This design was run with modified .lib files in place of the original ASAP7 PDK's. Gate delays, capacitances and power were changed (see the excerpt below), so these are not the results of the original ASAP7. The PDK's .lef, .gds and wire RC files are unchanged.

**src/rtl/uart_tx_fifo_if.sv**
```systemverilog
// Host-write / transmitter-launch bundle for the UART transmit FIFO.
// The master side is the host plus transmitter; the slave side is the FIFO itself.
interface uart_tx_fifo_if #(
  parameter int DEPTH = 16,
  parameter int WIDTH = 8
);
  localparam int CW = $clog2(DEPTH) + 1;

  logic             wr_en;
  logic [WIDTH-1:0] wr_data;
  logic             flush;
  logic             full;
  logic             empty;
  logic [CW-1:0]    count;
  logic             overflow;
  logic             start;
  logic [WIDTH-1:0] tx_data_out;
  logic             tx_active;
  logic             done_tx;

  modport master (
    output wr_en, wr_data, flush, tx_active, done_tx,
    input  full, empty, count, overflow, start, tx_data_out
  );

  modport slave (
    input  wr_en, wr_data, flush, tx_active, done_tx,
    output full, empty, count, overflow, start, tx_data_out
  );
endinterface

```
**src/rtl/uart_tx_fifo.sv**
```systemverilog
// Circular byte queue feeding a UART transmitter: pops the head byte and
// issues a one-cycle start pulse, then waits for the end-of-frame pulse.
module uart_tx_fifo #(
  parameter int DEPTH = 16,
  parameter int WIDTH = 8
) (
  input  logic          clk,
  input  logic          rst,
  uart_tx_fifo_if.slave bus
);
  localparam int AW = $clog2(DEPTH);
  localparam logic [AW:0] DEPTH_CNT = (AW+1)'(DEPTH);

  typedef enum logic [1:0] {IDLE, LAUNCH, WAIT_DONE} state_t;

  state_t           state_reg, state_next;
  logic [WIDTH-1:0] mem [DEPTH];
  logic [AW-1:0]    wr_ptr_reg, rd_ptr_reg;
  logic [AW:0]      count_reg;
  logic             overflow_reg;
  logic [WIDTH-1:0] tx_data_reg;

  logic full, empty, push, pop, start;

  assign full  = (count_reg == DEPTH_CNT);
  assign empty = (count_reg == '0);

  // Flush outranks a concurrent write; a full queue rejects even if a pop lands this cycle.
  assign push = bus.wr_en && !full && !bus.flush;

  always_comb begin
    state_next = state_reg;
    pop        = 1'b0;
    start      = 1'b0;
    case (state_reg)
      IDLE: begin
        if (!empty && !bus.tx_active && !bus.flush) begin
          pop        = 1'b1;
          state_next = LAUNCH;
        end
      end
      LAUNCH: begin
        start      = 1'b1;
        state_next = WAIT_DONE;
      end
      WAIT_DONE: begin
        if (bus.done_tx) begin
          state_next = IDLE;
        end
      end
      default: state_next = IDLE;
    endcase
  end

  always_ff @(posedge clk or posedge rst) begin
    if (rst) begin
      state_reg <= IDLE;
    end else begin
      state_reg <= state_next;
    end
  end

  // Storage array carries no reset so it can map onto block RAM.
  always_ff @(posedge clk) begin
    if (push) begin
      mem[wr_ptr_reg] <= bus.wr_data;
    end
  end

  always_ff @(posedge clk or posedge rst) begin
    if (rst) begin
      wr_ptr_reg <= '0;
      rd_ptr_reg <= '0;
      count_reg  <= '0;
    end else if (bus.flush) begin
      wr_ptr_reg <= '0;
      rd_ptr_reg <= '0;
      count_reg  <= '0;
    end else begin
      if (push) begin
        wr_ptr_reg <= wr_ptr_reg + 1'b1;
      end
      if (pop) begin
        rd_ptr_reg <= rd_ptr_reg + 1'b1;
      end
      case ({push, pop})
        2'b10:   count_reg <= count_reg + 1'b1;
        2'b01:   count_reg <= count_reg - 1'b1;
        default: count_reg <= count_reg;
      endcase
    end
  end

  // Registered read of the head entry; holds until the next pop, so flush leaves it intact.
  always_ff @(posedge clk or posedge rst) begin
    if (rst) begin
      tx_data_reg <= '0;
    end else if (pop) begin
      tx_data_reg <= mem[rd_ptr_reg];
    end
  end

  always_ff @(posedge clk or posedge rst) begin
    if (rst) begin
      overflow_reg <= 1'b0;
    end else if (bus.wr_en && full && !bus.flush) begin
      overflow_reg <= 1'b1;
    end
  end

  assign bus.full        = full;
  assign bus.empty       = empty;
  assign bus.count       = count_reg;
  assign bus.overflow    = overflow_reg;
  assign bus.start       = start;
  assign bus.tx_data_out = tx_data_reg;
endmodule

```
**src/flat_wrapper.sv**
```systemverilog
// flat-port wrapper written by rule: the top's interface ports become plain ports
module uart_tx_fifo_flat 
#(
  parameter int DEPTH = 16,
  parameter int WIDTH = 8
)
  (clk, rst, bus_wr_en, bus_wr_data, bus_flush, bus_tx_active, bus_done_tx, bus_full, bus_empty, bus_count, bus_overflow, bus_start, bus_tx_data_out);
  uart_tx_fifo_if #(.DEPTH(DEPTH), .WIDTH(WIDTH)) bus_i ();
  input  logic clk;
  input  logic rst;
  input wire logic [$bits(bus_i.wr_en)-1:0] bus_wr_en;
  input wire logic [$bits(bus_i.wr_data)-1:0] bus_wr_data;
  input wire logic [$bits(bus_i.flush)-1:0] bus_flush;
  input wire logic [$bits(bus_i.tx_active)-1:0] bus_tx_active;
  input wire logic [$bits(bus_i.done_tx)-1:0] bus_done_tx;
  output wire logic [$bits(bus_i.full)-1:0] bus_full;
  output wire logic [$bits(bus_i.empty)-1:0] bus_empty;
  output wire logic [$bits(bus_i.count)-1:0] bus_count;
  output wire logic [$bits(bus_i.overflow)-1:0] bus_overflow;
  output wire logic [$bits(bus_i.start)-1:0] bus_start;
  output wire logic [$bits(bus_i.tx_data_out)-1:0] bus_tx_data_out;
  assign bus_i.wr_en = bus_wr_en;
  assign bus_i.wr_data = bus_wr_data;
  assign bus_i.flush = bus_flush;
  assign bus_i.tx_active = bus_tx_active;
  assign bus_i.done_tx = bus_done_tx;
  assign bus_full = bus_i.full;
  assign bus_empty = bus_i.empty;
  assign bus_count = bus_i.count;
  assign bus_overflow = bus_i.overflow;
  assign bus_start = bus_i.start;
  assign bus_tx_data_out = bus_i.tx_data_out;
  uart_tx_fifo #(.DEPTH(DEPTH), .WIDTH(WIDTH)) u_core (.clk(clk), .rst(rst), .bus(bus_i));
endmodule
```
**config.mk**
```make
export PLATFORM = asap7
export DESIGN_NAME = uart_tx_fifo_flat
export DESIGN_NICKNAME = d
export VERILOG_FILES = /design/src/rtl/uart_tx_fifo_if.sv /design/src/rtl/uart_tx_fifo.sv /design/src/flat_wrapper.sv
export SDC_FILE = /design/constraint.sdc
export NUM_CORES = 1
export LEC_CHECK = 0
export BC_NLDM_LIB_FILES = /design/modified/asap7sc7p5t_AO_RVT_FF_nldm_211120.lib /design/modified/asap7sc7p5t_INVBUF_RVT_FF_nldm_220122.lib /design/modified/asap7sc7p5t_OA_RVT_FF_nldm_211120.lib /design/modified/asap7sc7p5t_SIMPLE_RVT_FF_nldm_211120.lib /design/modified/asap7sc7p5t_SEQ_RVT_FF_nldm_220123.lib
export BUFFER_PORTS_ARGS = -buffer_cell BUFx2_ASAP7_75t_R
export CORE_MARGIN = 1.5
export CORE_UTILIZATION = 43
export CORNER = BC
export CTS_CLUSTER_DIAMETER = 8
export DETAILED_ROUTE_END_ITERATION = 8
export PLACE_DENSITY_LB_ADDON = 0.3
export SYNTH_ARGS = -nofsm -noshare
export SYNTH_HDL_FRONTEND = slang
export SYNTH_SLANG_ARGS = --single-unit
export TNS_END_PERCENT = 20
```
**constraint.sdc**
```tcl
# times in ps, capacitances in fF
create_clock -name clk -period 330 [get_ports clk]
set_clock_uncertainty 15 [all_clocks]
set_input_delay 49.5 -clock clk [delete_from_list [all_inputs] [get_ports clk]]
set_output_delay 49.5 -clock clk [all_outputs]
set_load 5 [all_outputs]
```
**asap7_excerpts/config.mk**
```make
# From asap7/config.mk (excerpt)
# The design's config.mk overrides what is set with ?=.
export DONT_USE_CELLS          = *x1p*_ASAP7* *xp*_ASAP7*
export DONT_USE_CELLS          += SDF* ICG*
export IO_PLACER_H             ?= M4
export IO_PLACER_V             ?= M5
export MIN_ROUTING_LAYER       ?= M2
export MIN_CLK_ROUTING_LAYER   ?= M4
export MAX_ROUTING_LAYER       ?= M7
```
**asap7_excerpts/tech.lef**
```lef
# From asap7/lef/asap7_tech_1x_201209.lef (excerpt)
LAYER M2
  TYPE ROUTING ;
  DIRECTION HORIZONTAL ;
  WIDTH 0.018 ;
  PITCH 0.045 0.036 ;
END M2
LAYER M3
  TYPE ROUTING ;
  DIRECTION VERTICAL ;
  PITCH 0.036 ;
  WIDTH 0.018 ;
END M3
LAYER M4
  TYPE ROUTING ;
  DIRECTION HORIZONTAL ;
  PITCH 0.048 ;
  WIDTH 0.024 ;
END M4
LAYER M5
  TYPE ROUTING ;
  DIRECTION VERTICAL ;
  PITCH 0.048 ;
  WIDTH 0.024 ;
END M5
LAYER M6
  TYPE ROUTING ;
  DIRECTION HORIZONTAL ;
  PITCH 0.064 ;
  WIDTH 0.032 ;
END M6
LAYER M7
  TYPE ROUTING ;
  DIRECTION VERTICAL ;
  PITCH 0.064 ;
  WIDTH 0.032 ;
  TYPE ROUTING ;
  DIRECTION VERTICAL ;
END M7
# From asap7/lef/asap7sc7p5t_28_R_1x_220121a.lef (excerpt)
SITE asap7sc7p5t
  CLASS CORE ;
  SIZE 0.054 BY 0.270 ;
END asap7sc7p5t
```
**asap7_excerpts/setRC.tcl**
```tcl
# From asap7/setRC.tcl (excerpt)
# Resistance in kohm and capacitance in fF, per um of wire. Final timing uses extracted values instead.
set_layer_rc -layer M2 -resistance 4.62311E-02 -capacitance 1.84542E-01
set_layer_rc -layer M3 -resistance 3.63251E-02 -capacitance 1.53955E-01
set_layer_rc -layer M4 -resistance 2.03083E-02 -capacitance 1.89434E-01
set_layer_rc -layer M5 -resistance 1.93005E-02 -capacitance 1.71593E-01
set_layer_rc -layer M6 -resistance 1.18619E-02 -capacitance 1.76146E-01
set_layer_rc -layer M7 -resistance 1.25311E-02 -capacitance 1.47030E-01
set_wire_rc -signal -resistance 3.23151E-02 -capacitance 1.73323E-01
set_wire_rc -clock -resistance 5.13971E-02 -capacitance 1.44549E-01
```
**asap7_excerpts/modified/cells.lib**
```liberty
/* modified .lib (not the original values) */
/* Excerpt of the modified library that the flow read. It holds, for a selection of cell families,
   the type with the most total area after synthesis of the first run. Some cells of the worst setup
   path after synthesis of the first run are included. Delay tables are given for some arcs of that
   path, cut to the rows and columns near its slews and loads. Where several tables fit an arc's
   edges, the slowest sets its delay; tables that set no delay on this path are left out. Further
   tables are examples, with their first few index points only. All files have the units and
   conditions of the first. Everything else is left out. */
/* /design/modified/asap7sc7p5t_AO_RVT_FF_nldm_211120.lib (modified) */
library (asap7sc7p5t_AO_RVT_FF_nldm_211120) {
  delay_model : table_lookup;
  capacitive_load_unit (1,ff);
  leakage_power_unit : "1pW";
  time_unit : "1ps";
  voltage_unit : "1V";
  input_threshold_pct_fall : 50;
  input_threshold_pct_rise : 50;
  nom_voltage : 0.77;
  output_threshold_pct_fall : 50;
  output_threshold_pct_rise : 50;
  slew_lower_threshold_pct_fall : 10;
  slew_lower_threshold_pct_rise : 10;
  slew_upper_threshold_pct_fall : 90;
  slew_upper_threshold_pct_rise : 90;
  lu_table_template (delay_template_7x7_x1) {
    variable_1 : input_net_transition;
    variable_2 : total_output_net_capacitance;
  }
  power_lut_template (power_template_7x7_x1) {
    variable_1 : input_transition_time;
    variable_2 : total_output_net_capacitance;
  }
  cell (AO21x1_ASAP7_75t_R) {
    area : 0.08748;
    leakage_power () {
      value : 117.282;
    }
    pin (Y) {
      direction : output;
      function : "(A1 * A2) + (B)";
      internal_power () {
        related_pin : "B";
        when : "(!A1 * !A2)";
        rise_power (power_template_7x7_x1) {
          index_1 ("5, 10");
          index_2 ("0.72, 1.44, 2.88");
          values ( \
            "0.134528, 0.140857, 0.146345", \
            "0.128069, 0.133276, 0.138957" \
          );
        }
      }
    }
    pin (A1) {
      direction : input;
      capacitance : 0.613808;
      rise_capacitance : 0.613808;
      fall_capacitance : 0.605481;
    }
    pin (A2) {
      direction : input;
      capacitance : 0.627831;
      rise_capacitance : 0.627831;
      fall_capacitance : 0.627661;
    }
    pin (B) {
      direction : input;
      capacitance : 0.628118;
      rise_capacitance : 0.62055;
      fall_capacitance : 0.628118;
    }
  }
  cell (AOI211x1_ASAP7_75t_R) {
    area : 0.17496;
    pin (Y) {
      direction : output;
      function : "(!A1 * !B * !C) + (!A2 * !B * !C)";
      timing () {
        related_pin : "A2";
        timing_sense : negative_unate;
        timing_type : combinational;
        cell_fall (delay_template_7x7_x1) {
          index_1 ("10, 20, 40");
          index_2 ("5.76, 11.52");
          values ( \
            "29.874, 50.2527", \
            "32.5072, 52.9209", \
            "37.8769, 58.5133" \
          );
        }
      }
    }
    pin (A1) {
      direction : input;
      capacitance : 0.906612;
      rise_capacitance : 0.898029;
      fall_capacitance : 0.906612;
    }
    pin (A2) {
      direction : input;
      capacitance : 0.98703;
      rise_capacitance : 0.971375;
      fall_capacitance : 0.98703;
    }
    pin (B) {
      direction : input;
      capacitance : 0.965322;
      rise_capacitance : 0.949174;
      fall_capacitance : 0.965322;
    }
    pin (C) {
      direction : input;
      capacitance : 1.04908;
      rise_capacitance : 1.04908;
      fall_capacitance : 1.04745;
    }
  }
}
/* /design/modified/asap7sc7p5t_INVBUF_RVT_FF_nldm_220122.lib (modified) */
library (asap7sc7p5t_INVBUF_RVT_FF_nldm_211120) {
  lu_table_template (delay_template_7x7_x1) {
    variable_1 : input_net_transition;
    variable_2 : total_output_net_capacitance;
  }
  cell (BUFx2_ASAP7_75t_R) {
    area : 0.0729;
    leakage_power () {
      value : 142.645;
    }
    pin (Y) {
      direction : output;
      function : "A";
    }
    pin (A) {
      direction : input;
      capacitance : 0.55396;
      rise_capacitance : 0.55396;
      fall_capacitance : 0.553638;
    }
  }
  cell (BUFx6f_ASAP7_75t_R) {
    area : 0.1458;
    pin (Y) {
      direction : output;
      function : "A";
      timing () {
        related_pin : "A";
        timing_sense : positive_unate;
        timing_type : combinational;
        cell_rise (delay_template_7x7_x1) {
          index_1 ("20, 40, 80");
          index_2 ("2.88, 5.76");
          values ( \
            "19.7246, 21.9301", \
            "24.205, 26.4723", \
            "30.0156, 32.4174" \
          );
        }
      }
    }
    pin (A) {
      direction : input;
      capacitance : 1.27983;
      rise_capacitance : 1.27983;
      fall_capacitance : 1.27644;
    }
  }
  cell (INVx1_ASAP7_75t_R) {
    area : 0.04374;
    leakage_power () {
      value : 33.2685;
    }
    pin (Y) {
      direction : output;
      function : "!A";
      timing () {
        related_pin : "A";
        timing_sense : negative_unate;
        timing_type : combinational;
        cell_rise (delay_template_7x7_x1) {
          index_1 ("40, 80, 160");
          index_2 ("1.44, 2.88, 5.76");
          values ( \
            "19.6943, 27.4441, 39.179", \
            "26.6115, 36.9421, 52.7402", \
            "36.2308, 49.9951, 71.5515" \
          );
        }
      }
    }
    pin (A) {
      direction : input;
      capacitance : 0.847808;
      rise_capacitance : 0.847761;
      fall_capacitance : 0.847808;
    }
  }
}
/* /design/modified/asap7sc7p5t_OA_RVT_FF_nldm_211120.lib (modified) */
library (asap7sc7p5t_OA_RVT_FF_nldm_211120) {
  lu_table_template (delay_template_7x7_x1) {
    variable_1 : input_net_transition;
    variable_2 : total_output_net_capacitance;
  }
  cell (OA21x2_ASAP7_75t_R) {
    area : 0.10206;
    leakage_power () {
      value : 229.682;
    }
    pin (Y) {
      direction : output;
      function : "(A1 * B) + (A2 * B)";
      timing () {
        related_pin : "A1";
        timing_sense : positive_unate;
        timing_type : combinational;
        cell_rise (delay_template_7x7_x1) {
          index_1 ("5, 10");
          index_2 ("1.44, 2.88, 5.76");
          values ( \
            "16.4113, 19.0666, 23.615", \
            "17.9448, 20.6007, 25.1455" \
          );
        }
      }
    }
    pin (A1) {
      direction : input;
      capacitance : 0.822415;
      rise_capacitance : 0.81146;
      fall_capacitance : 0.822415;
    }
    pin (A2) {
      direction : input;
      capacitance : 0.862492;
      rise_capacitance : 0.862492;
      fall_capacitance : 0.8624;
    }
    pin (B) {
      direction : input;
      capacitance : 0.846307;
      rise_capacitance : 0.846307;
      fall_capacitance : 0.836905;
    }
  }
}
/* /design/modified/asap7sc7p5t_SIMPLE_RVT_FF_nldm_211120.lib (modified) */
library (asap7sc7p5t_SIMPLE_RVT_FF_nldm_250407) {
  lu_table_template (delay_template_7x7) {
    variable_1 : input_net_transition;
    variable_2 : total_output_net_capacitance;
  }
  power_lut_template (power_template_7x7) {
    variable_1 : input_transition_time;
    variable_2 : total_output_net_capacitance;
  }
  cell (AND4x1_ASAP7_75t_R) {
    area : 0.10206;
    cell_leakage_power : 111.962;
    leakage_power () {
      value : 111.962;
    }
    pin (Y) {
      direction : output;
      function : "(A * B * C * D)";
    }
    pin (A) {
      direction : input;
      capacitance : 0.736501;
      rise_capacitance : 0.735155;
      fall_capacitance : 0.736501;
    }
    pin (B) {
      direction : input;
      capacitance : 0.687522;
      rise_capacitance : 0.687522;
      fall_capacitance : 0.675714;
    }
    pin (C) {
      direction : input;
      capacitance : 0.685564;
      rise_capacitance : 0.685564;
      fall_capacitance : 0.672708;
    }
    pin (D) {
      direction : input;
      capacitance : 0.705663;
      rise_capacitance : 0.705663;
      fall_capacitance : 0.69199;
    }
  }
  cell (AND4x2_ASAP7_75t_R) {
    area : 0.11664;
    pin (Y) {
      direction : output;
      function : "(A * B * C * D)";
      timing () {
        related_pin : "A";
        timing_sense : positive_unate;
        timing_type : combinational;
        cell_rise (delay_template_7x7) {
          index_1 ("10, 20");
          index_2 ("2.88, 5.76");
          values ( \
            "34.7977, 41.3482", \
            "38.0333, 44.5725" \
          );
        }
      }
    }
    pin (A) {
      direction : input;
      capacitance : 0.73567;
      rise_capacitance : 0.73446;
      fall_capacitance : 0.73567;
    }
    pin (B) {
      direction : input;
      capacitance : 0.687279;
      rise_capacitance : 0.687279;
      fall_capacitance : 0.675042;
    }
    pin (C) {
      direction : input;
      capacitance : 0.684731;
      rise_capacitance : 0.684731;
      fall_capacitance : 0.672097;
    }
    pin (D) {
      direction : input;
      capacitance : 0.70459;
      rise_capacitance : 0.70459;
      fall_capacitance : 0.690896;
    }
  }
  cell (FAx1_ASAP7_75t_R) {
    area : 0.20412;
    cell_leakage_power : 228.325;
    leakage_power () {
      value : 228.325;
    }
    pin (CON) {
      direction : output;
      function : "(!A * !B) + (!A * !CI) + (!B * !CI)";
      timing () {
        related_pin : "CI";
        timing_sense : negative_unate;
        timing_type : combinational;
        when : "(A * !B)";
        cell_fall (delay_template_7x7) {
          index_1 ("40, 80");
          index_2 ("0.72, 1.44, 2.88, 5.76");
          values ( \
            "19.8345, 24.126, 31.3825, 43.7546", \
            "24.9308, 30.5036, 40.0668, 55.5225" \
          );
        }
      }
    }
    pin (SN) {
      direction : output;
      function : "(A * B * !CI) + (A * !B * CI) + (!A * B * CI) + (!A * !B * !CI)";
    }
    pin (A) {
      direction : input;
      capacitance : 2.04328;
      rise_capacitance : 2.04328;
      fall_capacitance : 2.0414;
    }
    pin (B) {
      direction : input;
      capacitance : 2.24198;
      rise_capacitance : 2.23871;
      fall_capacitance : 2.24198;
    }
    pin (CI) {
      direction : input;
      capacitance : 1.65129;
      rise_capacitance : 1.64904;
      fall_capacitance : 1.65129;
    }
  }
  cell (NAND2x1_ASAP7_75t_R) {
    area : 0.08748;
    cell_leakage_power : 114.646;
    leakage_power () {
      value : 114.646;
    }
    pin (Y) {
      direction : output;
      function : "(!A) + (!B)";
      timing () {
        related_pin : "A";
        timing_sense : negative_unate;
        timing_type : combinational;
        cell_rise (delay_template_7x7) {
          index_1 ("5, 10");
          index_2 ("0.72, 1.44");
          values ( \
            "7.98759, 10.0499", \
            "9.6758, 11.7504" \
          );
        }
      }
      internal_power () {
        related_pin : "B";
        rise_power (power_template_7x7) {
          index_1 ("5, 10");
          index_2 ("0.72, 1.44, 2.88");
          values ( \
            "0.295251, 0.322805, 0.348016", \
            "0.269286, 0.293192, 0.320998" \
          );
        }
      }
    }
    pin (A) {
      direction : input;
      capacitance : 1.20846;
      rise_capacitance : 1.20846;
      fall_capacitance : 1.17075;
    }
    pin (B) {
      direction : input;
      capacitance : 1.21022;
      rise_capacitance : 1.20841;
      fall_capacitance : 1.21022;
    }
  }
  cell (NOR2x1_ASAP7_75t_R) {
    area : 0.08748;
    cell_leakage_power : 90.3696;
    leakage_power () {
      value : 90.3696;
    }
    pin (Y) {
      direction : output;
      function : "(!A * !B)";
      timing () {
        related_pin : "A";
        timing_sense : negative_unate;
        timing_type : combinational;
        cell_rise (delay_template_7x7) {
          index_1 ("5, 10, 20");
          index_2 ("0.72, 1.44, 2.88");
          values ( \
            "6.10934, 7.81028, 11.1371", \
            "7.20671, 8.96194, 12.3054", \
            "8.62048, 10.7132, 14.4283" \
          );
        }
      }
    }
    pin (A) {
      direction : input;
      capacitance : 1.29643;
      rise_capacitance : 1.25277;
      fall_capacitance : 1.29643;
    }
    pin (B) {
      direction : input;
      capacitance : 1.31399;
      rise_capacitance : 1.31399;
      fall_capacitance : 1.31165;
    }
  }
  cell (OR2x2_ASAP7_75t_R) {
    area : 0.08748;
    pin (Y) {
      direction : output;
      function : "(A) + (B)";
      timing () {
        related_pin : "A";
        timing_sense : positive_unate;
        timing_type : combinational;
        cell_fall (delay_template_7x7) {
          index_1 ("40, 80");
          index_2 ("2.88, 5.76, 11.52");
          values ( \
            "27.3197, 31.7381, 39.4166", \
            "32.6683, 37.2394, 45.0705" \
          );
        }
      }
    }
    pin (A) {
      direction : input;
      capacitance : 0.591343;
      rise_capacitance : 0.578356;
      fall_capacitance : 0.591343;
    }
    pin (B) {
      direction : input;
      capacitance : 0.589203;
      rise_capacitance : 0.589203;
      fall_capacitance : 0.588615;
    }
  }
  cell (OR3x1_ASAP7_75t_R) {
    area : 0.08748;
    cell_leakage_power : 86.64;
    leakage_power () {
      value : 86.64;
    }
    pin (Y) {
      direction : output;
      function : "(A) + (B) + (C)";
    }
    pin (A) {
      direction : input;
      capacitance : 0.673306;
      rise_capacitance : 0.673306;
      fall_capacitance : 0.672041;
    }
    pin (B) {
      direction : input;
      capacitance : 0.631583;
      rise_capacitance : 0.619504;
      fall_capacitance : 0.631583;
    }
    pin (C) {
      direction : input;
      capacitance : 0.665656;
      rise_capacitance : 0.652158;
      fall_capacitance : 0.665656;
    }
  }
  cell (TIEHIx1_ASAP7_75t_R) {
    area : 0.04374;
    cell_leakage_power : 0.951331;
    leakage_power () {
      value : 0.951331;
    }
    pin (H) {
      direction : output;
      function : "1";
    }
  }
  cell (XNOR2x2_ASAP7_75t_R) {
    area : 0.16038;
    cell_leakage_power : 194.5;
    leakage_power () {
      value : 194.5;
    }
    pin (Y) {
      direction : output;
      function : "(A * B) + (!A * !B)";
      timing () {
        related_pin : "A";
        timing_sense : non_unate;
        timing_type : combinational;
        cell_rise (delay_template_7x7) {
          index_1 ("5, 10, 20");
          index_2 ("1.44, 2.88");
          values ( \
            "16.5882, 18.4022", \
            "17.5126, 19.3308", \
            "19.1303, 20.9462" \
          );
        }
      }
    }
    pin (A) {
      direction : input;
      capacitance : 1.12553;
      rise_capacitance : 1.11886;
      fall_capacitance : 1.12553;
    }
    pin (B) {
      direction : input;
      capacitance : 1.05491;
      rise_capacitance : 1.05491;
      fall_capacitance : 0.954946;
    }
  }
}
/* /design/modified/asap7sc7p5t_SEQ_RVT_FF_nldm_220123.lib (modified) */
library (asap7sc7p5t_SEQ_RVT_FF_nldm_220123) {
  lu_table_template (delay_template_7x7) {
    variable_1 : input_net_transition;
    variable_2 : total_output_net_capacitance;
  }
  power_lut_template (passive_power_template_7x1) {
    variable_1 : input_transition_time;
  }
  cell (DFFASRHQNx1_ASAP7_75t_R) {
    area : 0.37908;
    pin (QN) {
      direction : output;
      function : "IQN";
      timing () {
        related_pin : "CLK";
        timing_sense : non_unate;
        timing_type : rising_edge;
        cell_rise (delay_template_7x7) {
          index_1 ("5, 10");
          index_2 ("1.44, 2.88, 5.76");
          values ( \
            "31.1664, 35.6552, 43.1072", \
            "32.3408, 36.8317, 44.2822" \
          );
        }
      }
    }
    pin (CLK) {
      direction : input;
      capacitance : 0.553467;
      rise_capacitance : 0.553467;
      fall_capacitance : 0.553254;
    }
    pin (D) {
      direction : input;
      capacitance : 0.685772;
      rise_capacitance : 0.685772;
      fall_capacitance : 0.682562;
    }
    pin (RESETN) {
      direction : input;
      capacitance : 0.8832;
      rise_capacitance : 0.8832;
      fall_capacitance : 0.880333;
    }
    pin (SETN) {
      direction : input;
      capacitance : 1.28091;
      rise_capacitance : 1.27832;
      fall_capacitance : 1.28091;
    }
    ff (IQN,IQNN) {
      clear : "!SETN";
      clocked_on : "CLK";
      next_state : "!D";
      preset : "!RESETN";
    }
  }
  cell (DFFHQNx1_ASAP7_75t_R) {
    area : 0.2916;
    leakage_power () {
      value : 192.893;
    }
    pin (QN) {
      direction : output;
      function : "IQN";
    }
    pin (CLK) {
      direction : input;
      capacitance : 0.574211;
      rise_capacitance : 0.569194;
      fall_capacitance : 0.574211;
      internal_power () {
        when : "(!D * !QN)";
        fall_power (passive_power_template_7x1) {
          index_1 ("5, 10");
          values ( \
            "0.620447, 0.615439" \
          );
        }
      }
    }
    pin (D) {
      direction : input;
      capacitance : 0.683485;
      rise_capacitance : 0.683485;
      fall_capacitance : 0.681182;
    }
    ff (IQN,IQNN) {
      clocked_on : "CLK";
      next_state : "!D";
    }
  }
}
```
Results with the modified .lib:
# Use of the excerpt's cells after synthesis of the first run
synth_cell_usage:
  columns: ["cell_type", "count", "total_area_um2"]
  rows:
  - ["DFFHQNx1", 128, 37.325]
  - ["NAND2x1", 137, 11.985]
  - ["DFFASRHQNx1", 24, 9.098]
  - ["AO21x1", 97, 8.486]
  - ["OA21x2", 56, 5.715]
  - ["NOR2x1", 62, 5.424]
  - ["BUFx2", 48, 3.499]
  - ["AND4x1", 31, 3.164]
  - ["INVx1", 69, 3.018]
  - ["OR3x1", 21, 1.837]
  - ["BUFx6f", 9, 1.312]
  - ["XNOR2x2", 5, 0.802]
  - ["FAx1", 2, 0.408]
  - ["OR2x2", 4, 0.350]
  - ["AOI211x1", 1, 0.175]
  - ["AND4x2", 1, 0.117]
  - ["TIEHIx1", 1, 0.044]
  - ["types not in the excerpt (20)", 137, 15.644]
  - ["total", 833, 108.402]

# Slew, load and delay along the worst setup path after synthesis of the first run
# No wires, ideal clock.
synth_launch:
  path_type: "register to register"
  launch_clk_at_ps: 0.0
synth_path_arcs:
  columns: ["cell_type", "arc", "edges", "input_slew_ps", "fanout", "output_load_fF", "arc_delay_ps", "out_arrival_ps"]
  rows:
  - ["DFFASRHQNx1", "CLK -> QN", "rise -> rise", 0.0, 2, 3.32, 35.6, 35.6]
  - ["BUFx6f", "A -> Y", "rise -> rise", 23.1, 6, 5.68, 22.6, 58.2]
  - ["AND4x2", "A -> Y", "rise -> rise", 12.2, 2, 3.46, 36.8, 95.0]
  - ["AOI211x1", "A2 -> Y", "rise -> fall", 22.8, 10, 8.28, 42.2, 137.2]
  - ["OR2x2", "A -> Y", "fall -> fall", 74.0, 2, 3.29, 32.5, 169.7]
  - ["FAx1", "CI -> CON", "fall -> rise", 14.8, 3, 2.86, 28.6, 198.4]
  - ["FAx1", "CI -> CON", "rise -> fall", 50.8, 3, 2.62, 32.3, 230.7]
  - ["INVx1", "A -> Y", "fall -> rise", 43.4, 2, 1.94, 23.0, 253.7]
  - ["AND3x1", "A -> Y", "rise -> rise", 28.2, 1, 0.62, 25.7, 279.4]
  - ["AO21x1", "B -> Y", "rise -> rise", 12.0, 1, 0.63, 10.7, 290.1]
  - ["AO21x1", "A2 -> Y", "rise -> rise", 7.2, 1, 0.69, 11.5, 301.5]
synth_capture:
  arrival_time_ps: 301.5
  t_required_ps: 303.7
  path_slack_ps: 2.1

Results with the modified .lib:
==> results of run 1 <==
==> cell type report <==
class	instances	area (µm²)
well taps	116	3.383
tie cells	24	1.050
repair buffers	68	5.526
inverters	75	3.470
clock buffers	18	3.485
multi-input cells	530	51.58
fillers	1249	130.8
flip-flops and latches	152	46.42
clock inverters	14	2.085
==> metrics by stage <==
step	utilization [%]	instances	setup slack [ps]	hold slack [ps]
floorplan	-	856	2.126	14.39
global placement	44.61	953	28.66	15.03
detailed placement	44.61	953	25.16	15.30
CTS	47.22	997	3.731	3.051
global route	47.22	997	1.213	3.057
finish	47.22	997	10.37	5.189
==> routing by layer <==
layer / up-vias / part of all wire [%] / global-route usage (%)
M3: 351 / 48 / 14.68
M2: 4026 / 42 / 17.51
M4: 41 / 7.5 / 1.715
M7: - / 0 / 0
M5: 2 / 2.1 / 1.665
M1: 2857 / - / -
M6: 0 / 0 / 0
==> worst min-delay path: cells and delay by family <==
kind / cells / cell delay (ps)
buffers and inverters: 3 / 43
and+or+nand+nor: 1 / 13
AOI/OAI and AO/OA: 1 / 6
==> synth_stat cells <==
cell type    number  area [µm²]
NOR2x1           62       5.424
INVx2             4      0.2333
AO21x1           97       8.486
AO22x1            2      0.2624
OR5x1             4      0.4666
NAND2x2           1      0.1458
OR4x1            11       1.123
DFFHQNx1        128       37.32
BUFx2            48       3.499
XNOR2x2           5      0.8019
AND4x1           31       3.164
OAI21x1           8      0.9331
BUFx6f            9       1.312
AO33x2            8       1.166
DFFASRHQNx1      24       9.098
AO221x1           1      0.1458
AND3x1            7      0.6124
INVx1            69       3.018
AOI211x1          1      0.1750
TIEHIx1           1     0.04374
OR3x1            21       1.837
BUFx3            15       1.312
AO32x1           15       1.750
AND4x2            1      0.1166
NAND2x1         137       11.98
FAx1              2      0.4082
INVx6             1      0.1166
AOI21x1           1      0.1166
AND2x2           15       1.312
AOI22x1           1      0.1458
AND5x2            2      0.5832
OR2x2             4      0.3499
OA211x2          36       4.199
OA21x2           56       5.715
BUFx12f           3      0.7873
INVx3             1     0.07290
NAND3x1           1      0.1604
==> report_power, final <==
| part | switching, mW | leakage, nW | internal, mW |
|---|---|---|---|
| sequential | 0.136 | 26.4 | 0.776 |
| combinational | 0.429 | 79.9 | 0.461 |
| clock | 0.356 | 6.59 | 0.454 |
| total | 0.920 | 113 | 1.69 |
==> worst max path at each step <==
stage,from,end,slack (ps)
2_1_floorplan,u_core.bus.count[0],u_core.bus.count[3],2
5_1_grt,u_core.bus.count[1],bus_full,1
4_1_cts,u_core.bus.count[1],bus_full,4
3_3_place_gp,bus_flush,u_core.bus.count[3],29
3_5_place_dp,bus_flush,u_core.bus.count[3],25
6_report,u_core.bus.count[1],bus_full,10
==> cell families (layout without fill, tap and decap cells) <==
logic type / Yosys count / in the layout
DFF: 152 / 152
adders and majority gates: 2 / 2
buffers and inverters: 150 / 175
and+or+nand+nor: 297 / 297
other: 1 / 24
AOI/OAI and AO/OA: 226 / 226
xor gates and xnor gates: 5 / 5
==> what timing repair did <==
action	in CTS	in global routing
endpoints found under the setup margin	1	1
pin swaps	0	1
gates resized for setup	0	1
setup buffers	1	0
hold buffers	11	0
hold endpoints to repair	44	0
==> flow_summary.json, run 1 <==
{
  "ff2ff_setup_slack_ps": 26,
  "holdPathStages": 5,
  "p_total_mw": 2.611,
  "worstPathArrival_ps": 255,
  "synthAdderAreaFrac_pct": 0.3766,
  "drt_first_pass_iters": 4,
  "grt_max_degree": 69,
  "setup_viol": 0,
  "cap_viol_max_count": 0,
  "clkSinkCount": 152,
  "critPathBufInv": 2,
  "cts_tree": "built",
  "cts_buffer_depth": 2,
  "grt.total_usage_pct": 7.316,
  "crit_chain": "AND4x2 -> NAND2x2 -> INVx4 -> BUFx2",
  "clock.fmax_mhz": 3129,
  "via_per_inst": 7.299,
  "rsz0062_at_grt": "no",
  "layout-drive-gt1-share_pct": 26.67,
  "reg2reg_depth": 10,
  "crit_fanout": 16,
  "vias": 7277,
  "crit_slowest_cell": "DFFASRHQNx1",
  "r2r-end": "u_core.bus.count[3]",
  "die_h_um": 18.88,
  "rows": 58,
  "final_area_um2": 117.0,
  "power_density_nw_per_um2": 22320,
  "num_antenna_cells": 0,
  "max_stage_delay_ps": 45,
  "synthXorXnorAreaFrac_pct": 0.7397,
  "worstPathRequired_ps": 266,
  "slew_headroom_pct": 33.69,
  "cts_made_buffers": 17,
  "start_util_pct": 43.75,
  "route.detailed.drc": 0,
  "final_common_cell": "NAND2x1",
  "cp_top_family": "simple AND/OR/NAND/NOR gates",
  "worst_pin_slew_ps": 212.2,
  "synth_compound_area_share_pct": 21.30,
  "first_global_vias": 6432,
  "synth_cell_types": 37,
  "yosysSeqAreaShare_pct": 42.82,
  "min_from": "bus_done_tx",
  "synth_seq_cells": 152,
  "cts-htree-levels": 4,
  "layout_worst_path_cycle_share_pct": 96.86,
  "synth_comb_area_leader": "simple AND/OR/NAND/NOR gates",
  "finalWeightedCongestion": 0.5598,
  "r2r_start": "u_core.bus.count[0]",
  "wl_m2_um": 908,
  "slew_violations": 0,
  "syn-cell-area_um2": 108.4,
  "ioPinCount": 31,
  "largest_register_ffs": 128,
  "drt_iter0_markers": 168,
  "portBuffers": 30,
  "insertion_delay_ps": 84,
  "placed_cell_area_um2": 110.5,
  "area_delta_synth_final_pct": 7.935,
  "whs_endpoint": "u_core.state_reg[1]",
  "ant_nets": 0,
  "cts_root_buf": "BUFx4",
  "hold_class": "input pin to flip-flop",
  "most-common-layout-cells": "NAND2x1 (137), DFFHQNx1 (128), AO21x1 (97), INVx1 (68), NOR2x1 (62)",
  "post_drt_wl_per_cell_um": 2.165,
  "layout.nets": 884,
  "startpoint_type": "flip-flop",
  "wl_um": 2159,
  "end_kind": "output pin",
  "finalSetupTns_ps": 0,
  "yosys.area_share.simple_pct": 25.16,
  "clk_pin_slew_ps": 18,
  "avgSynthCellArea_um2": 0.1301,
  "syn_inst": 833,
  "grt_overflow": 0,
  "die_x_um": 18.88,
  "wl_m3_um": 1041,
  "wl_m4_um": 163,
  "critPathKind": "flip-flop to output pin",
  "hpwl_um": 1437,
  "die_area_um2": 356.3,
  "ir_drop_mv": 8.214,
  "hold_viol_final": 0,
  "grt_pass1_wl_um": 3398,
  "status": "complete, no violations",
  "path_depth": 4,
  "min_period_ps": 319.6,
  "yosysWarnings": 1,
  "core_area_um2": 247.8,
  "leakage_nw": 112.8
}
Note: power is estimated with default switching activity, not from simulation.
==> run 2: changes to the inputs <==
Settings changed: GPL_TIMING_DRIVEN from default to 0.
Results with the modified .lib:
==> run 2 against run 1 <==
Clock-buffer cell count is the same. Non-clock buffer count grew 48. Clock power shrank 2%. Die area is the same. Utilization grew 1.6 points. Via count grew 7.8%. Setup slack gained 1.1 ps. Combinational power grew 5.5%. Final cell count grew 4.8%. Global-route usage grew 1.1 points. Hold slack lost 2.9 ps. Sequential power is essentially flat.
==> flow_summary.json, run 2 (synthesized netlist as in run 1, its figures left out) <==
{
  "status": "complete, no violations",
  "worstPathRequired_ps": 389,
  "via_per_inst": 7.510,
  "num_antenna_cells": 0,
  "worst_pin_slew_ps": 217.8,
  "ff2ff_setup_slack_ps": 12,
  "setup_viol": 0,
  "die_area_um2": 356.3,
  "portBuffers": 22,
  "rsz0062_at_grt": "no",
  "route.detailed.drc": 0,
  "grt_max_degree": 25,
  "crit_fanout": 6,
  "cts_tree": "built",
  "vias": 7848,
  "rows": 58,
  "layout_worst_path_cycle_share_pct": 96.51,
  "layout-drive-gt1-share_pct": 30.36,
  "reg2reg_depth": 10,
  "largest_register_ffs": 128,
  "finalWeightedCongestion": 0.5688,
  "critPathKind": "flip-flop to flip-flop",
  "post_drt_wl_per_cell_um": 2.445,
  "ir_drop_mv": 9.034,
  "drt_iter0_markers": 220,
  "insertion_delay_ps": 84,
  "first_global_vias": 6698,
  "most-common-layout-cells": "NAND2x1 (137), DFFHQNx1 (128), AO21x1 (97), BUFx2 (85), INVx1 (69)",
  "wl_m3_um": 1213,
  "worstPathArrival_ps": 378,
  "drt_first_pass_iters": 4,
  "clock.fmax_mhz": 3140,
  "power_density_nw_per_um2": 21860,
  "area_delta_synth_final_pct": 11.49,
  "r2r-end": "u_core.bus.count[3]",
  "startpoint_type": "flip-flop",
  "cts-htree-levels": 4,
  "hold_viol_final": 0,
  "worstSetupStartpoint": "u_core.bus.count[0]",
  "hpwl_um": 1817,
  "cap_viol_max_count": 0,
  "hold_class": "input pin to flip-flop",
  "die_x_um": 18.88,
  "clk_pin_slew_ps": 19,
  "die_h_um": 18.88,
  "min_from": "bus_wr_en",
  "clkSinkCount": 152,
  "final_common_cell": "NAND2x1",
  "cts_root_buf": "BUFx4",
  "r2r_start": "u_core.bus.count[0]",
  "layout.nets": 932,
  "endpoint": "u_core.bus.count[3]",
  "cts_made_buffers": 17,
  "leakage_nw": 122.4,
  "finalSetupTns_ps": 0,
  "pre_cts_ws_ps": -18.05,
  "grt_overflow": 0,
  "end_kind": "flip-flop",
  "wl_m4_um": 233,
  "start_util_pct": 43.75,
  "slew_headroom_pct": 31.92,
  "min_period_ps": 318.5,
  "slew_violations": 0,
  "core_area_um2": 247.8,
  "ant_nets": 0,
  "grt.total_usage_pct": 8.447,
  "ioPinCount": 31,
  "grt_pass1_wl_um": 3791,
  "cts_buffer_depth": 2,
  "wl_um": 2555,
  "fin_ws_ps": 11.52,
  "wl_m2_um": 1058
}
## run 2: worst min path at each step
| stage | to | slack, ps | depth (start not counted) |
|---|---|---|---|
| 6_report | u_core.bus.overflow | 2 | 3 |
| 5_1_grt | u_core.mem[10][4] | 0.3 | 3 |
| 4_1_cts | u_core.mem[3][1] | 1 | 3 |
| 3_5_place_dp | u_core.mem[2][0] | 15 | 1 |
| 3_3_place_gp | u_core.mem[2][7] | 15 | 1 |
| 2_1_floorplan | u_core.mem[2][7] | 14 | 1 |
## run 2: timing repair
item,in CTS,in global routing
pin swaps,1,1
hold endpoints to repair,52,8
endpoints found under the setup margin,1,1
setup buffers,1,2
resized for setup,0,1
hold buffers,11,5
## run 2: metal layers
| metal | GRT usage, % | vias up | part of all wire (%) |
|---|---|---|---|
| M1 | - | 2952 | - |
| M2 | 21.39 | 4360 | 41 |
| M3 | 16.26 | 497 | 47 |
| M4 | 1.629 | 39 | 9.1 |
| M5 | 1.876 | 0 | 2.0 |
| M6 | 0 | 0 | 0 |
| M7 | 0 | - | 0 |
## run 2: metrics by stage
stage / power, mW / hold WS, ps / std cells / utilization, % / cell area [µm²]
finish: 2.642 / 2.330 / 1045 / 48.78 / 120.9
global route: 2.707 / 0.3150 / 1045 / 48.78 / 120.9
CTS: 2.637 / 1.091 / 1038 / 48.55 / 120.3
detailed placement: 1.855 / 15.29 / 994 / 46.17 / 114.4
global placement: 1.850 / 15.32 / 994 / 46.17 / 114.4
floorplan: 1.705 / 14.39 / 856 / - / 109.4
## run 2: where the power goes
| part | leakage (nW) | total (mW) | switching [mW] | internal (mW) |
|---|---|---|---|---|
| Sequential | 26.4 | 0.910 | 0.134 | 0.776 |
| Clock | 6.45 | 0.793 | 0.344 | 0.449 |
| Combinational | 89.6 | 0.939 | 0.451 | 0.487 |
## run 2: layout make-up
type | count | area, µm²
Buffer | 75 | 6.911
Clock buffer | 18 | 3.470
Clock inverter | 14 | 1.545
Fill cell | 1334 | 126.9
Inverter | 75 | 3.441
Multi-Input combinational cell | 530 | 51.58
Sequential cell | 152 | 46.42
Tap cell | 116 | 3.383
Tie cell | 24 | 1.050
Timing Repair Buffer | 41 | 3.047
## run 2: worst max-delay path: stages (launching register included)
cell and delay, ps:
DFFASRHQNx1 40, BUFx6f 25, AND5x2 26, OR3x1 34
OR2x2 28, FAx1 31, FAx1 34, INVx1 24
AND3x1 27, AO21x1 11, AO21x1 12
==> run 3: changes to the inputs <==
Settings changed: ABC_AREA from default to 1.
Results with the modified .lib:
==> run 3 against run 2 <==
Hold slack improved by 1.7 ps. Non-clock buffer count fell by 6. Final cell count fell by 3.5%. Wire length fell by 13%. Final area rose by 3.0%. Largest cell class unchanged. Critical path type unchanged. Sequential power fell by 8.7%. Setup slack improved by 29 ps. Critical endpoint unchanged.
==> flow_summary.json, run 3 <==
{
  "finalWeightedCongestion": 0.5626,
  "via_per_inst": 7.046,
  "layout_worst_path_cycle_share_pct": 87.72,
  "finalCoreUtilization_pct": 48.54,
  "wl_um": 2220,
  "drt_iter0_markers": 117,
  "core_area_um2": 256.3,
  "layout.nets": 895,
  "reg2reg_depth": 9,
  "synth_cell_types": 25,
  "most-common-layout-cells": "AO21x1 (177), AOI21x1 (148), DFFHQNx1 (128), NOR2x1 (122), BUFx2 (88)",
  "holdPathStages": 5,
  "power_density_nw_per_um2": 18470,
  "clock.fmax_mhz": 3455,
  "ff2ff_setup_slack_ps": 41,
  "p_total_mw": 2.298,
  "busiest_layer": "M2",
  "num_antenna_cells": 0,
  "grt_max_degree": 25,
  "hold_viol_final": 0,
  "worst_pin_slew_ps": 226.7,
  "area_delta_synth_final_pct": 11.00,
  "synthArstFlopShare_pct": 15.79,
  "portBuffers": 21,
  "startpoint_type": "flip-flop",
  "synth_top_area_share_pct": 33.30,
  "rsz0062_at_grt": "no",
  "grt.total_usage_pct": 7.504,
  "hold_slack_ps": 4.061,
  "crit_chain": "NAND2x1 -> NOR2x2 -> AOI21x1 -> NAND2x2 -> FAx1 -> FAx1 -> XOR2x2 -> XOR2x2 -> OAI21x1",
  "min_period_ps": 289.5,
  "setup_viol": 0,
  "rows": 59,
  "cts_tree": "built",
  "yosysWarnings": 1,
  "final_cells": 1008,
  "end_kind": "flip-flop",
  "grt_overflow": 0,
  "insertion_delay_ps": 85,
  "cts_made_buffers": 17,
  "synth.most_common_cell": "AO21x1",
  "clkSinkCount": 152,
  "synth_area_leaders": "DFFHQNx1 (33%), AOI21x1 (15%), AO21x1 (14%), NOR2x1 (9.5%), DFFASRHQNx1 (8.1%)",
  "synth_seq_cells": 152,
  "ys_dominant_reg_cell": "DFFHQNx1",
  "yosysSeqAreaShare_pct": 41.42,
  "start_util_pct": 43.73,
  "vias": 7102,
  "hold_class": "input pin to flip-flop",
  "cts-htree-levels": 4,
  "grt_pass1_wl_um": 3468,
  "avgSynthCellArea_um2": 0.1421,
  "slew_headroom_pct": 29.15,
  "ir_drop_mv": 7.555,
  "postCtsSetupBuffers": 0,
  "critPathKind": "flip-flop to flip-flop",
  "worstPathArrival_ps": 342,
  "route.detailed.drc": 0,
  "synth_common_cells": "AO21x1 (177), AOI21x1 (148), DFFHQNx1 (128), NOR2x1 (122), BUFx2 (38)",
  "synth_area_leader_cell": "DFFHQNx1",
  "leakage_nw": 123.9,
  "status": "complete, no violations",
  "use_m3_pct": 14.43,
  "crit_fanout": 6,
  "first_global_vias": 6417,
  "cts_root_buf": "BUFx4",
  "dp_cells": 951,
  "die_h_um": 19.15,
  "final_common_cell": "AO21x1",
  "largest_register_ffs": 128,
  "slew_violations": 0,
  "worstPathRequired_ps": 383,
  "ant_nets": 0,
  "die_x_um": 19.15,
  "syn_inst": 789,
  "crit_slowest_cell": "DFFASRHQNx1",
  "drt_first_pass_iters": 3,
  "syn-cell-area_um2": 112.1,
  "layout-drive-gt1-share_pct": 23.03,
  "post_drt_wl_per_cell_um": 2.202,
  "hpwl_um": 1621,
  "cap_viol_max_count": 0,
  "ioPinCount": 31,
  "grtUsagem4_pct": 1.728,
  "cts_buffer_depth": 2,
  "die_area_um2": 366.5,
  "finalSetupTns_ps": 0,
  "clk_pin_slew_ps": 18,
  "max_stage_delay_ps": 49,
  "gr-usage-m2_pct": 18.98
}
run 3: cell count changes after synthesis, moves of 15 or more:
cell	change
AND4x1	-31
OA21x2	-56
AO21x1	+80
NAND2x1	-118
NOR2x2	+33
NAND2x2	+17
BUFx12f	+15
OA211x2	-36
INVx1	-39
NOR2x1	+60
OR3x1	-21
AOI21x1	+147
run 3: area by class of cell:
cell class | count | area (µm²)
Clock inverter | 9 | 0.6561
Tap cell | 118 | 3.441
Inverter | 34 | 1.633
Buffer | 62 | 8.150
Clock buffer | 21 | 3.732
Fill cell | 1294 | 131.9
Sequential cell | 152 | 46.42
Timing Repair Buffer | 48 | 3.499
Tie cell | 24 | 1.050
Multi-Input combinational cell | 540 | 55.84
run 3: routing by layer:
metal  part of all wire (%)  wire (µm)
M2                       45        995
M3                       47       1051
M4                      6.4        143
M5                      1.3         29
M6                        0          0
M7                        0          0
run 3: cells by family (layout without fill, tap and decap cells):
logic type / Yosys count / count (layout) / share of synthesized area, %
AO/OA/AOI/OAI: 331 / 331 / 29.84
AND/OR/NAND/NOR: 202 / 202 / 18.90
flip-flops: 152 / 152 / 41.42
buffers and inverters: 96 / 174 / 8.728
XOR/XNOR: 5 / 5 / 0.7154
adder cells (fa/ha/maj): 2 / 2 / 0.3642
other: 1 / 24 / 0.03902
run 3: path summary, 6_finish.rpt:
kind	from	endpoint
setup reg to reg	u_core.bus.count[0]	u_core.bus.count[3]
hold reg to reg	u_core.mem[15][0]	u_core.mem[15][0]
min in group asynchronous	rst	u_core.state_reg[1]
max in group asynchronous	rst	u_core.rd_ptr_reg[2]
setup / recovery	u_core.bus.count[0]	u_core.bus.count[3]
hold / removal	bus_wr_en	u_core.bus.overflow
run 3: through the flow:
stage,worst slack [ps],area (µm²)
after detailed placement,45.08,118.1
after CTS,40.78,124.3
after global placement,46.36,118.1
after floorplan,62.10,113.1
final,40.53,124.4
after global routing,30.54,124.4
run 3: repair_timing:
action | CTS | global route
resized for setup | 0 | 0
hold buffers | 25 | 2
endpoints found under the hold margin | 58 | 2
run 3: worst max-delay path: cells and delay by family (launching register included):
kind / cells / cell delay, ps
fa+ha+maj: 2 / 71
compound gates: 2 / 34
simple gates: 3 / 60
xor+xnor: 2 / 42
flops: 1 / 49
run 3: power by group:
part | total, mW | switching (mW) | internal, mW
clock network | 0.746 | 0.293 | 0.453
registers | 0.831 | 0.0897 | 0.742
logic | 0.721 | 0.405 | 0.316
total | 2.30 | 0.787 | 1.51
